==> src/rtl/pat_stable_filter.sv <==
// Input conditioning for the pattern bus: two-flop synchroniser, a stability
// counter that rejects short glitches, and the accepted-value register that
// emits a one-cycle event whenever a new stable value is taken.
module pat_stable_filter #(
    parameter int STABLE_N = 4,
    parameter int W        = 8
) (
    input  logic         clk,
    input  logic         rst,
    input  logic [W-1:0] pat_in,
    output logic [W-1:0] acc,
    output logic         acc_vld,
    output logic         acc_evt
);

    localparam int SCNT_W = $clog2(STABLE_N + 1);

    logic [W-1:0]      sync1_reg;
    logic [W-1:0]      pat_s_reg;
    logic [SCNT_W-1:0] scnt_reg;
    logic [SCNT_W-1:0] scnt_next;
    logic [W-1:0]      acc_reg;
    logic              acc_vld_reg;
    logic              acc_evt_reg;
    logic              take;

    // Count consecutive identical synced samples. A change is seen one stage
    // early (first flop vs second) so the count restarts as the new value lands.
    always_comb begin
        scnt_next = scnt_reg;
        if (sync1_reg != pat_s_reg) begin
            scnt_next = '0;
        end else if (scnt_reg != SCNT_W'(STABLE_N)) begin
            scnt_next = scnt_reg + 1'b1;
        end
    end

    // Accept only on the cycle the count reaches its threshold, and only if it differs.
    assign take = (scnt_next == SCNT_W'(STABLE_N)) && (scnt_reg != SCNT_W'(STABLE_N))
                  && (!acc_vld_reg || (pat_s_reg != acc_reg));

    // Synchroniser, stability counter and accepted-value register.
    always_ff @(posedge clk or posedge rst) begin
        if (rst) begin
            sync1_reg   <= '0;
            pat_s_reg   <= '0;
            scnt_reg    <= '0;
            acc_reg     <= '0;
            acc_vld_reg <= 1'b0;
            acc_evt_reg <= 1'b0;
        end else begin
            sync1_reg   <= pat_in;
            pat_s_reg   <= sync1_reg;
            scnt_reg    <= scnt_next;
            acc_evt_reg <= take;
            if (take) begin
                acc_reg     <= pat_s_reg;
                acc_vld_reg <= 1'b1;
            end
        end
    end

    assign acc     = acc_reg;
    assign acc_vld = acc_vld_reg;
    assign acc_evt = acc_evt_reg;

endmodule

==> config.mk <==
export PLATFORM = ihp-sg13g2
export DESIGN_NAME = pat_stable_filter
export DESIGN_NICKNAME = d
export VERILOG_FILES = /design/src/rtl/pat_stable_filter.sv
export SDC_FILE = /design/constraint.sdc
export NUM_CORES = 1
export LEC_CHECK = 0
export BUFFER_PORTS_ARGS = -buffer_cell sg13g2_buf_2
export CORE_AREA = 18 18 83 86
export DETAILED_ROUTE_END_ITERATION = 10
export DIE_AREA = 0 0 101 104
export PLACE_DENSITY = 0.84
export SLEW_MARGIN = 20
export SYNTH_ARGS = -nofsm -noshare
export SYNTH_HDL_FRONTEND = slang
export SYNTH_SLANG_ARGS = --single-unit
==> constraint.sdc <==
create_clock -name clk -period 2.7 [get_ports clk]
set_input_delay 0.27 -clock clk [delete_from_list [all_inputs] [get_ports clk]]
set_output_delay 0.27 -clock clk [all_outputs]
set_load 0.01 [all_outputs]
==> flow_metrics.env, run 1 <==
export IMPL_outcome="complete, no violations"
export IMPL_port_buffers=19
export IMPL_die_h_um=104
export IMPL_taps=0
export IMPL_ys_warn_count=1
export IMPL_io_pins=20
export IMPL_maxCapViolations=0
export IMPL_clk_latency_ns=0.23
export IMPL_p_seq_share_pct=76.2
export IMPL_antennaDiodeCount=0
export IMPL_post_cts_repair_setup_buffers=0
export IMPL_crit_chain="xor2_1 -> nor4_2 -> nand2_2 -> nor4_2 -> mux2_1"
export IMPL_worst_pin_slew_ns=0.5157
export IMPL_final_cell_mix="dfrbpq_1, buf_2, xnor2_1, xor2_1, mux2_1"
export IMPL_avgViaCountPerCell=5.657
export IMPL_grt_overflow_total=0
export IMPL_wl_per_cell_um=26.06
export IMPL_rsz0062_at_grt="no"
export IMPL_layout_nets=117
export IMPL_dpl_cell_area_mm2=0.002226
export IMPL_critPathCaptureType="flip-flop"
export IMPL_crit_fanout=8
export IMPL_powerDensity_mw_per_mm2=332.1
export IMPL_gp_congestion=0.4879
export IMPL_dr_pass1_iters=4
export IMPL_cts_resized=0
export IMPL_vias=611
export IMPL_cp_arrival_ns=1.57
export IMPL_cp_start_kind="flip-flop"
export IMPL_path_clk_slew_ns=0.05
export IMPL_finalHoldViolCount=0
export IMPL_switching_share_pct=14.30
export IMPL_setup_tns_final_ns=0
export IMPL_hold_class="input pin to flip-flop"
export IMPL_fin_skew_ns=0.005951
export IMPL_crit_buf_inv=0
export IMPL_timing_fmax_mhz=686.1
export IMPL_fin_area_mm2=0.002324
export IMPL_cp_required_ns=2.81
export IMPL_irDropWorstVdd_uv=3608
export IMPL_syn_inst=73
export IMPL_pwr_share_clk_pct=20.9
export IMPL_syn_to_final_growth_pct=14.79
export IMPL_grt_pass1_vias=698
export IMPL_synth_seq_cells=29
export IMPL_ys_seq_area_share_pct=70.16
export IMPL_syn_nets=83
export IMPL_cp_slowest_cell="nor4_2"
export IMPL_num_rows=17
export IMPL_finalPower_uw=771.9
export IMPL_period_minus_slack_ns=1.457
export IMPL_coreArea_mm2=0.004133
export IMPL_grt_max_degree=9
export IMPL_slew_violations=0
export IMPL_setup_viol=0
export IMPL_cts_tree="done"
export IMPL_cts_sinks=29
export IMPL_place_inst=96
export IMPL_layout_drive_gt1_share_pct=30.56
export IMPL_start_util_pct=48.99
export IMPL_root_buffer="buf_2"
export IMPL_synth_cell_type_count=14
export IMPL_pwr_share_comb_pct=2.9
export IMPL_grt_pass1_wl_mm=4.629
export IMPL_drv_fanout=0
export IMPL_dp_hpwl_mm=2.138
export IMPL_syn_cell_area_mm2=0.002025
export IMPL_critPathLaunch="pat_s_reg[7]"
export IMPL_power_internal_uw=661.4
export IMPL_grt_antenna_before_repair=0
export IMPL_ctsHoldBuffers=0
export IMPL_cts_buffers=9
export IMPL_critical_path_class="flip-flop to flip-flop"
export IMPL_htreeDepth=3
export IMPL_layout_commonest_cell="dfrbpq_1"
export IMPL_max_slew_margin_rel_pct=79.43
export IMPL_drt_iter0_drc=41
export IMPL_routed_wl_mm=2.815
export IMPL_p_switching_uw=110.4
export IMPL_dieArea_mm2=0.01050
export IMPL_clock_path_buffers=2
export IMPL_cpMostUsedCell="nor4_2"
export IMPL_die_w_um=101
export IMPL_post_route_drc_count=0
export IMPL_track_usage_pct=4.434
export IMPL_min_from="pat_in[4]"
export IMPL_rr_startpoint="pat_s_reg[7]"
export IMPL_synth_area_per_cell_um2=27.74
export IMPL_stdcell_count=108
export IMPL_drtAntennaViolNets=0
export IMPL_critPathTopFamily="simple AND/OR/NAND/NOR gates"
export IMPL_p_leak_nw=125.1
export IMPL_max_stage_delay_ns=0.46
export IMPL_fin_crit_sh_pct=53.98
-- path summary, 6_finish.rpt --
kind,to,slack (ns),cells after the start
setup reg to reg,acc[6],1.24,5
hold reg to reg,pat_s_reg[3],0.22,0
setup / recovery,acc[6],1.24,5
min in group asynchronous,sync1_reg[4],0.27,2
max in group asynchronous,acc[0],1.91,4
hold / removal,sync1_reg[4],0.12,1
-- synthesized netlist by cell type, drive strengths merged --
cell | number | share of area (%)
dfrbpq | 29 | 70
xnor2 | 9 | 6.5
xor2 | 9 | 6.5
mux2 | 8 | 7.2
nor3 | 4 | 1.8
nand2 | 3 | 1.4
nor4 | 3 | 3.2
nor2 | 2 | 0.72
nor2b | 2 | 0.90
inv | 1 | 0.27
nand3 | 1 | 0.45
nand4 | 1 | 0.54
or2 | 1 | 0.45
-- cell type report --
class / instances / area (µm²)
clock buffer: 9 / 81.65
multi-input combinational: 43 / 598.8
fill: 213 / 1809
timing repair buffer: 23 / 201.4
clock inverter: 3 / 16.33
sequential: 29 / 1421
inverter: 1 / 5.443
-- power by group through the flow --
| stage | Sequential [mW] | Clock, mW | Combinational (mW) |
|---|---|---|---|
| after floorplan | 0.594 | 0 | 0.0144 |
| after global placement | 0.595 | 0 | 0.0216 |
| after detailed placement | 0.596 | 0 | 0.0224 |
| after CTS | 0.588 | 0.165 | 0.0227 |
| after global routing | 0.588 | 0.184 | 0.0246 |
| final | 0.588 | 0.161 | 0.0222 |
-- metal layers --
layer   share of wire (%)  GRT usage (%)  wire length (µm)  vias up
Metal5                  0              0                 0        -
Metal2                 59          12.43              1657      267
Metal1                  -              -                 -      340
Metal4               0.64              0                18        0
Metal3                 40          6.261              1138        4
-- metrics by stage --
stage	hold slack [ns]	setup slack [ns]	util (%)
CTS	0.1160	1.235	56.23
global route	0.08725	1.116	56.23
floorplan	0.2005	1.429	-
detailed placement	0.2108	1.246	53.86
global placement	0.2037	1.262	53.86
finish	0.1230	1.243	56.23
-- logic make-up after synthesis --
kind of cell / Yosys count / share of synthesized area, %
muxes: 8 / 7.168
buffers and inverters: 1 / 0.2688
xor gates and xnor gates: 18 / 12.90
and+or+nand+nor: 17 / 9.498
DFF: 29 / 70.16
Note: power is estimated with default switching activity, not from simulation.
==> run 2, diff against run 1 <==
Settings changed: ABC_AREA from default to 1, CORE_AREA 18 18 83 86 to 18 18 87 90, DIE_AREA 0 0 101 104 to 0 0 105 108, PLACE_DENSITY 0.84 to 0.83.
Clock period 2.7 ns to 1.5 ns, I/O delays scaled along.
==> flow_metrics.env, run 2 <==
export IMPL_clock_path_buffers=2
export IMPL_path_clk_slew_ns=0.05
export IMPL_cp_arrival_ns=1.32
export IMPL_rsz0062_at_grt="no"
export IMPL_grt_pass1_vias=984
export IMPL_fin_skew_ns=0.007372
export IMPL_slew_violations=0
export IMPL_ys_warn_count=1
export IMPL_coreArea_mm2=0.004670
export IMPL_irDropWorstVdd_uv=3255
export IMPL_cp_slowest_cell="dfrbpq_1"
export IMPL_antennaDiodeCount=0
export IMPL_yosysMostFrequentCell="dfrbpq_1"
export IMPL_max_slew_margin_rel_pct=90.84
export IMPL_critPathCaptureType="flip-flop"
export IMPL_num_rows=18
export IMPL_cts_tree="done"
export IMPL_crit_fanout=8
export IMPL_hold_depth=0
export IMPL_grt_pass1_wl_mm=6.156
export IMPL_dieArea_mm2=0.01134
export IMPL_final_cell_mix="dfrbpq_1, buf_2, nand2_1"
export IMPL_setup_tns_final_ns=0
export IMPL_regArea_mm2=0.001421
export IMPL_hold_end="pat_s_reg[2]"
export IMPL_ys_flop_type="dfrbpq_1"
export IMPL_timing_fmax_mhz=828.8
export IMPL_htreeDepth=3
export IMPL_start_util_pct=49.30
export IMPL_clk_latency_ns=0.23
export IMPL_min_from="sync1_reg[2]"
export IMPL_syn_to_final_growth_pct=18.05
export IMPL_fin_hold_ws_ns=0.2114
export IMPL_grt_antenna_before_repair=0
export IMPL_dp_hpwl_mm=2.758
export IMPL_wl_per_cell_um=20.78
export IMPL_critical_path_class="flip-flop to flip-flop"
export IMPL_post_route_drc_count=0
export IMPL_cp_start_kind="flip-flop"
export IMPL_cts_buffers=9
export IMPL_fin_crit_sh_pct=80.44
export IMPL_vias=949
export IMPL_crit_buf_inv=1
export IMPL_crit_chain="xnor2_1 -> nand2_1 -> nor2_2 -> nand2_2 -> nor2b_2 -> nand2_2 -> buf_1 -> nand2_1 -> nand2_1"
export IMPL_grt_max_degree=9
export IMPL_layout_drive_gt1_share_pct=20.47
export IMPL_stdcell_count=171
export IMPL_die_h_um=108
export IMPL_r2r_slack_ns=0.29
export IMPL_avgViaCountPerCell=5.550
export IMPL_max_stage_delay_ns=0.25
export IMPL_setup_viol=0
export IMPL_dr_pass1_iters=4
export IMPL_root_buffer="buf_2"
export IMPL_synth_area_per_cell_um2=18.13
export IMPL_drt_iter0_drc=58
export IMPL_p_leak_nw=136.4
export IMPL_drt_metal2_wl_mm=2.002
export IMPL_cts_sinks=29
export IMPL_cp_required_ns=1.61
export IMPL_synth_area_leaders="dfrbpq_1, nand2_1, xnor2_1"
export IMPL_die_w_um=105
export IMPL_synth_common_cells="dfrbpq_1, nand2_1, nor2_1"
export IMPL_fill_cells=248
export IMPL_multi_input_area_um2=783.8
export IMPL_rr_startpoint="pat_s_reg[2]"
export IMPL_layout_nets=180
export IMPL_finalHoldViolCount=0
export IMPL_worst_pin_slew_ns=0.2296
export IMPL_yosys_area_top_type="dfrbpq_1"
export IMPL_synth_cell_type_count=18
export IMPL_place_inst=151
export IMPL_worstReg2RegEnd="acc[5]"
export IMPL_finalPower_mw=1.411
export IMPL_drv_fanout=0
export IMPL_maxCapViolations=0
export IMPL_dr_wl_metal4_um=122
export IMPL_hold_class="flip-flop to flip-flop"
export IMPL_gp_congestion=0.4636
export IMPL_ys_seq_area_share_pct=61.70
export IMPL_drtAntennaViolNets=0
export IMPL_taps=0
export IMPL_outcome="complete, no violations"
export IMPL_synth_top_area_share_pct=61.70
export IMPL_critPathTopFamily="simple AND/OR/NAND/NOR gates"
export IMPL_metal3WireLength_mm=1.428
export IMPL_port_buffers=19
export IMPL_syn_inst=127
export IMPL_syn_cell_area_mm2=0.002302
export IMPL_track_usage_pct=5.062
export IMPL_routed_wl_mm=3.553
export IMPL_cpMostUsedCell="nand2_1"
export IMPL_period_minus_slack_ns=1.207
export IMPL_syn_nets=137
export IMPL_synth_seq_cells=29
export IMPL_io_pins=20
export IMPL_powerDensity_mw_per_mm2=519.1
export IMPL_r2r_cells=9
export IMPL_grt_overflow_total=0
export IMPL_post_cts_repair_setup_buffers=0
## run 2: cell types whose count changed after synthesis, sizes merged, moves of 2 or more
cell,before,now
mux2,8,0
xnor2,9,11
xor2,9,1
buf,0,2
a21oi,0,3
nor2b,2,8
nand2,3,28
nor2,2,15
nand3,1,11
inv,1,11
## run 2: timing repair
item	4_1_cts	5_1_grt
hold buffers	8	0
resized for setup	0	0
endpoints found under the hold margin	8	0
## run 2: per-layer routing
metal / track usage (%) / part of all wire, %
Metal5: 0 / 0
Metal3: 7.553 / 40
Metal4: 0 / 3.4
Metal2: 13.28 / 56
## run 2: per-stage QoR
step	cell area [µm²]	worst slack (ns)	utilization, %
after floorplan	2302	0.6040	-
after global placement	2489	0.3594	53.30
after detailed placement	2489	0.3181	53.30
after CTS	2718	0.2986	58.20
after global routing	2718	0.1676	58.20
final	2718	0.2934	58.20
## run 2: area by class of cell
cell class                      count  share of cell area, %
Timing Repair Buffer               34                  13.08
Multi-Input combinational cell     85                  28.84
Clock buffer                        9                  3.004
Sequential cell                    29                  52.27
Clock inverter                      3                 0.6008
Inverter                           11                  2.203
## run 2: cells by family after synthesis
logic type | count (synthesis) | share of synthesized area [%]
AND/OR/NAND/NOR | 70 | 25.30
flip-flops | 29 | 61.70
buffers and inverters | 13 | 4.255
XOR/XNOR | 12 | 7.565
AO/OA/AOI/OAI | 3 | 1.182
## run 2: worst register-to-register path, delay by kind of cell, from the launching register on
kind	cells	stage delay (ns)
AND/OR/NAND/NOR	7	0.59
flip-flops	1	0.25
buffers and inverters	1	0.13
XOR/XNOR	1	0.12
## run 2: how the worst max path moves through the flow
stage | startpoint | end | cells past startpoint
finish | pat_s_reg[2] | acc[5] | 9
global route | pat_s_reg[2] | acc[5] | 9
CTS | pat_s_reg[2] | acc[5] | 9
detailed placement | pat_s_reg[2] | acc[5] | 9
global placement | pat_s_reg[2] | acc[5] | 9
floorplan | pat_s_reg[2] | acc[1] | 8
## run 2: power by group
| part | internal, mW | switching [mW] | total, mW |
|---|---|---|---|
| logic | 0.0337 | 0.0268 | 0.0606 |
| registers | 1.05 | 0.0127 | 1.06 |
| clock network | 0.123 | 0.166 | 0.289 |
| total | 1.20 | 0.206 | 1.41 |
==> run 3, diff against run 2 <==
Settings changed: PLACE_DENSITY 0.83 to 0.86.
Clock period 1.5 ns to 1.1 ns, I/O delays scaled along.
==> flow_metrics.env, run 3 (synthesized netlist as in run 2, its figures left out) <==
export IMPL_grt_max_degree=9
export IMPL_antennaDiodeCount=0
export IMPL_p_leak_nw=133.9
export IMPL_hold_class="flip-flop to flip-flop"
export IMPL_syn_to_final_growth_pct=22.38
export IMPL_drt_iter0_drc=62
export IMPL_root_buffer="buf_2"
export IMPL_grt_antenna_before_repair=0
export IMPL_dr_pass1_iters=4
export IMPL_drtAntennaViolNets=0
export IMPL_post_place_ws_ns=0.05629
export IMPL_min_from="sync1_reg[7]"
export IMPL_layout_nets=189
export IMPL_post_route_drc_count=0
export IMPL_critPathLaunch="pat_s_reg[2]"
export IMPL_final_cell_mix="buf_2, nand2_1, dfrbpq_1"
export IMPL_rr_startpoint="pat_s_reg[2]"
export IMPL_cts_sinks=29
export IMPL_grt_pass1_vias=947
export IMPL_clock_path_buffers=2
export IMPL_htreeDepth=3
export IMPL_fin_crit_sh_pct=93.68
export IMPL_path_clk_slew_ns=0.06
export IMPL_wl_per_cell_um=21.01
export IMPL_taps=0
export IMPL_timing_fmax_mhz=970.4
export IMPL_crit_buf_inv=2
export IMPL_io_pins=20
export IMPL_clk_latency_ns=0.23
export IMPL_fill_cells=232
export IMPL_grt_overflow_total=0
export IMPL_routed_wl_mm=3.782
export IMPL_worst_pin_slew_ns=0.1920
export IMPL_max_slew_margin_rel_pct=92.34
export IMPL_cp_required_ns=1.20
export IMPL_avgViaCountPerCell=5.433
export IMPL_cts_buffers=9
export IMPL_cts_tree="done"
export IMPL_dieArea_mm2=0.01134
export IMPL_dp_hpwl_mm=2.717
export IMPL_cp_start_kind="flip-flop"
export IMPL_port_buffers=19
export IMPL_setup_slack_ns=0.06954
export IMPL_cpMostUsedCell="nand2_1"
export IMPL_cp_arrival_ns=1.13
export IMPL_dpl_cell_area_mm2=0.002511
export IMPL_setup_viol=0
export IMPL_track_usage_pct=4.844
export IMPL_die_h_um=108
export IMPL_vias=978
export IMPL_die_w_um=105
export IMPL_crit_chain="buf_1 -> xnor2_1 -> nand2_1 -> nor2_1 -> nand3_1 -> nand2_2 -> buf_1 -> nand2_1 -> nand2_1"
export IMPL_critPathTopFamily="simple AND/OR/NAND/NOR gates"
export IMPL_gp_congestion=0.4642
export IMPL_layout_drive_gt1_share_pct=25.00
export IMPL_outcome="complete, no violations"
export IMPL_period_minus_slack_ns=1.030
export IMPL_critical_path_class="flip-flop to flip-flop"
export IMPL_crit_fanout=4
export IMPL_drv_fanout=0
export IMPL_start_util_pct=49.30
export IMPL_finalHoldViolCount=0
export IMPL_num_rows=18
export IMPL_slew_violations=0
export IMPL_setup_tns_final_ns=0
export IMPL_max_stage_delay_ns=0.21
export IMPL_fin_skew_ns=0.01735
export IMPL_maxCapViolations=0
export IMPL_grt_pass1_wl_mm=5.839
export IMPL_irDropWorstVdd_uv=3915
export IMPL_powerDensity_mw_per_mm2=691.0
export IMPL_fin_area_mm2=0.002818
export IMPL_layout_commonest_cell="buf_2"
export IMPL_critPathCaptureType="flip-flop"
export IMPL_cp_slowest_cell="dfrbpq_2"
export IMPL_coreArea_mm2=0.004670
-- run 3: cell types whose count changed in the layout (fill, tap and decap cells not counted) --
cell	before	now
buf_8	0	1
buf_1	6	13
nand2_1	25	24
buf_2	29	30
dfrbpq_2	0	7
dfrbpq_1	29	22
nand2_2	3	4
-- run 3: cell type report --
| class | instances | area (µm²) | share of cell area (%) |
|---|---|---|---|
| inverter | 11 | 59.88 | 2.125 |
| multi-input combinational | 85 | 787.5 | 27.95 |
| clock inverter | 3 | 16.33 | 0.5795 |
| timing repair buffer | 43 | 439.1 | 15.58 |
| sequential | 29 | 1433 | 50.87 |
| clock buffer | 9 | 81.65 | 2.898 |
-- run 3: routing by layer --
layer,global-route usage [%],wire [µm]
Metal5,0,0
Metal4,0.4523,205
Metal3,6.451,1341
Metal2,13.24,2236
-- run 3: worst reg2reg max path: stages, from the launching register on --
cell	delay, ns
dfrbpq_2	0.21
buf_1	0.08
xnor2_1	0.09
nand2_1	0.07
nor2_1	0.06
nand3_1	0.12
nand2_2	0.07
buf_1	0.11
nand2_1	0.06
nand2_1	0.04
-- run 3: path summary, 6_finish.rpt --
path                       slack, ns           end  cells past startpoint
setup reg to reg                0.07        acc[7]                      9
min in group asynchronous       0.22  sync1_reg[4]                      2
hold reg to reg                 0.21  pat_s_reg[7]                      0
max in group asynchronous       0.61        acc[4]                      3
hold / removal                  0.21  pat_s_reg[7]                      0
setup / recovery                0.07        acc[7]                      9
-- run 3: per-stage QoR --
stage / power (mW) / hold WS [ns] / util [%] / std cells
2_1_floorplan: 1.504 / 0.1422 / - / 127
3_3_place_gp: 1.526 / 0.2008 / 53.77 / 154
3_5_place_dp: 1.530 / 0.2010 / 53.77 / 154
4_1_cts: 1.943 / 0.2087 / 58.66 / 174
5_1_grt: 2.012 / 0.2180 / 60.33 / 180
6_report: 1.947 / 0.2076 / 60.33 / 180
-- run 3: timing repair --
item / CTS / global route
resized for setup: 0 / 12
endpoints found under the hold margin: 8 / 0
setup buffers: 0 / 6
setup endpoints to repair: 0 / 10
hold buffers: 8 / 0
-- run 3: where the power goes --
part / switching, mW / internal [mW]
sequential: 0.0147 / 1.43
clock: 0.239 / 0.168
combinational: 0.0416 / 0.0494
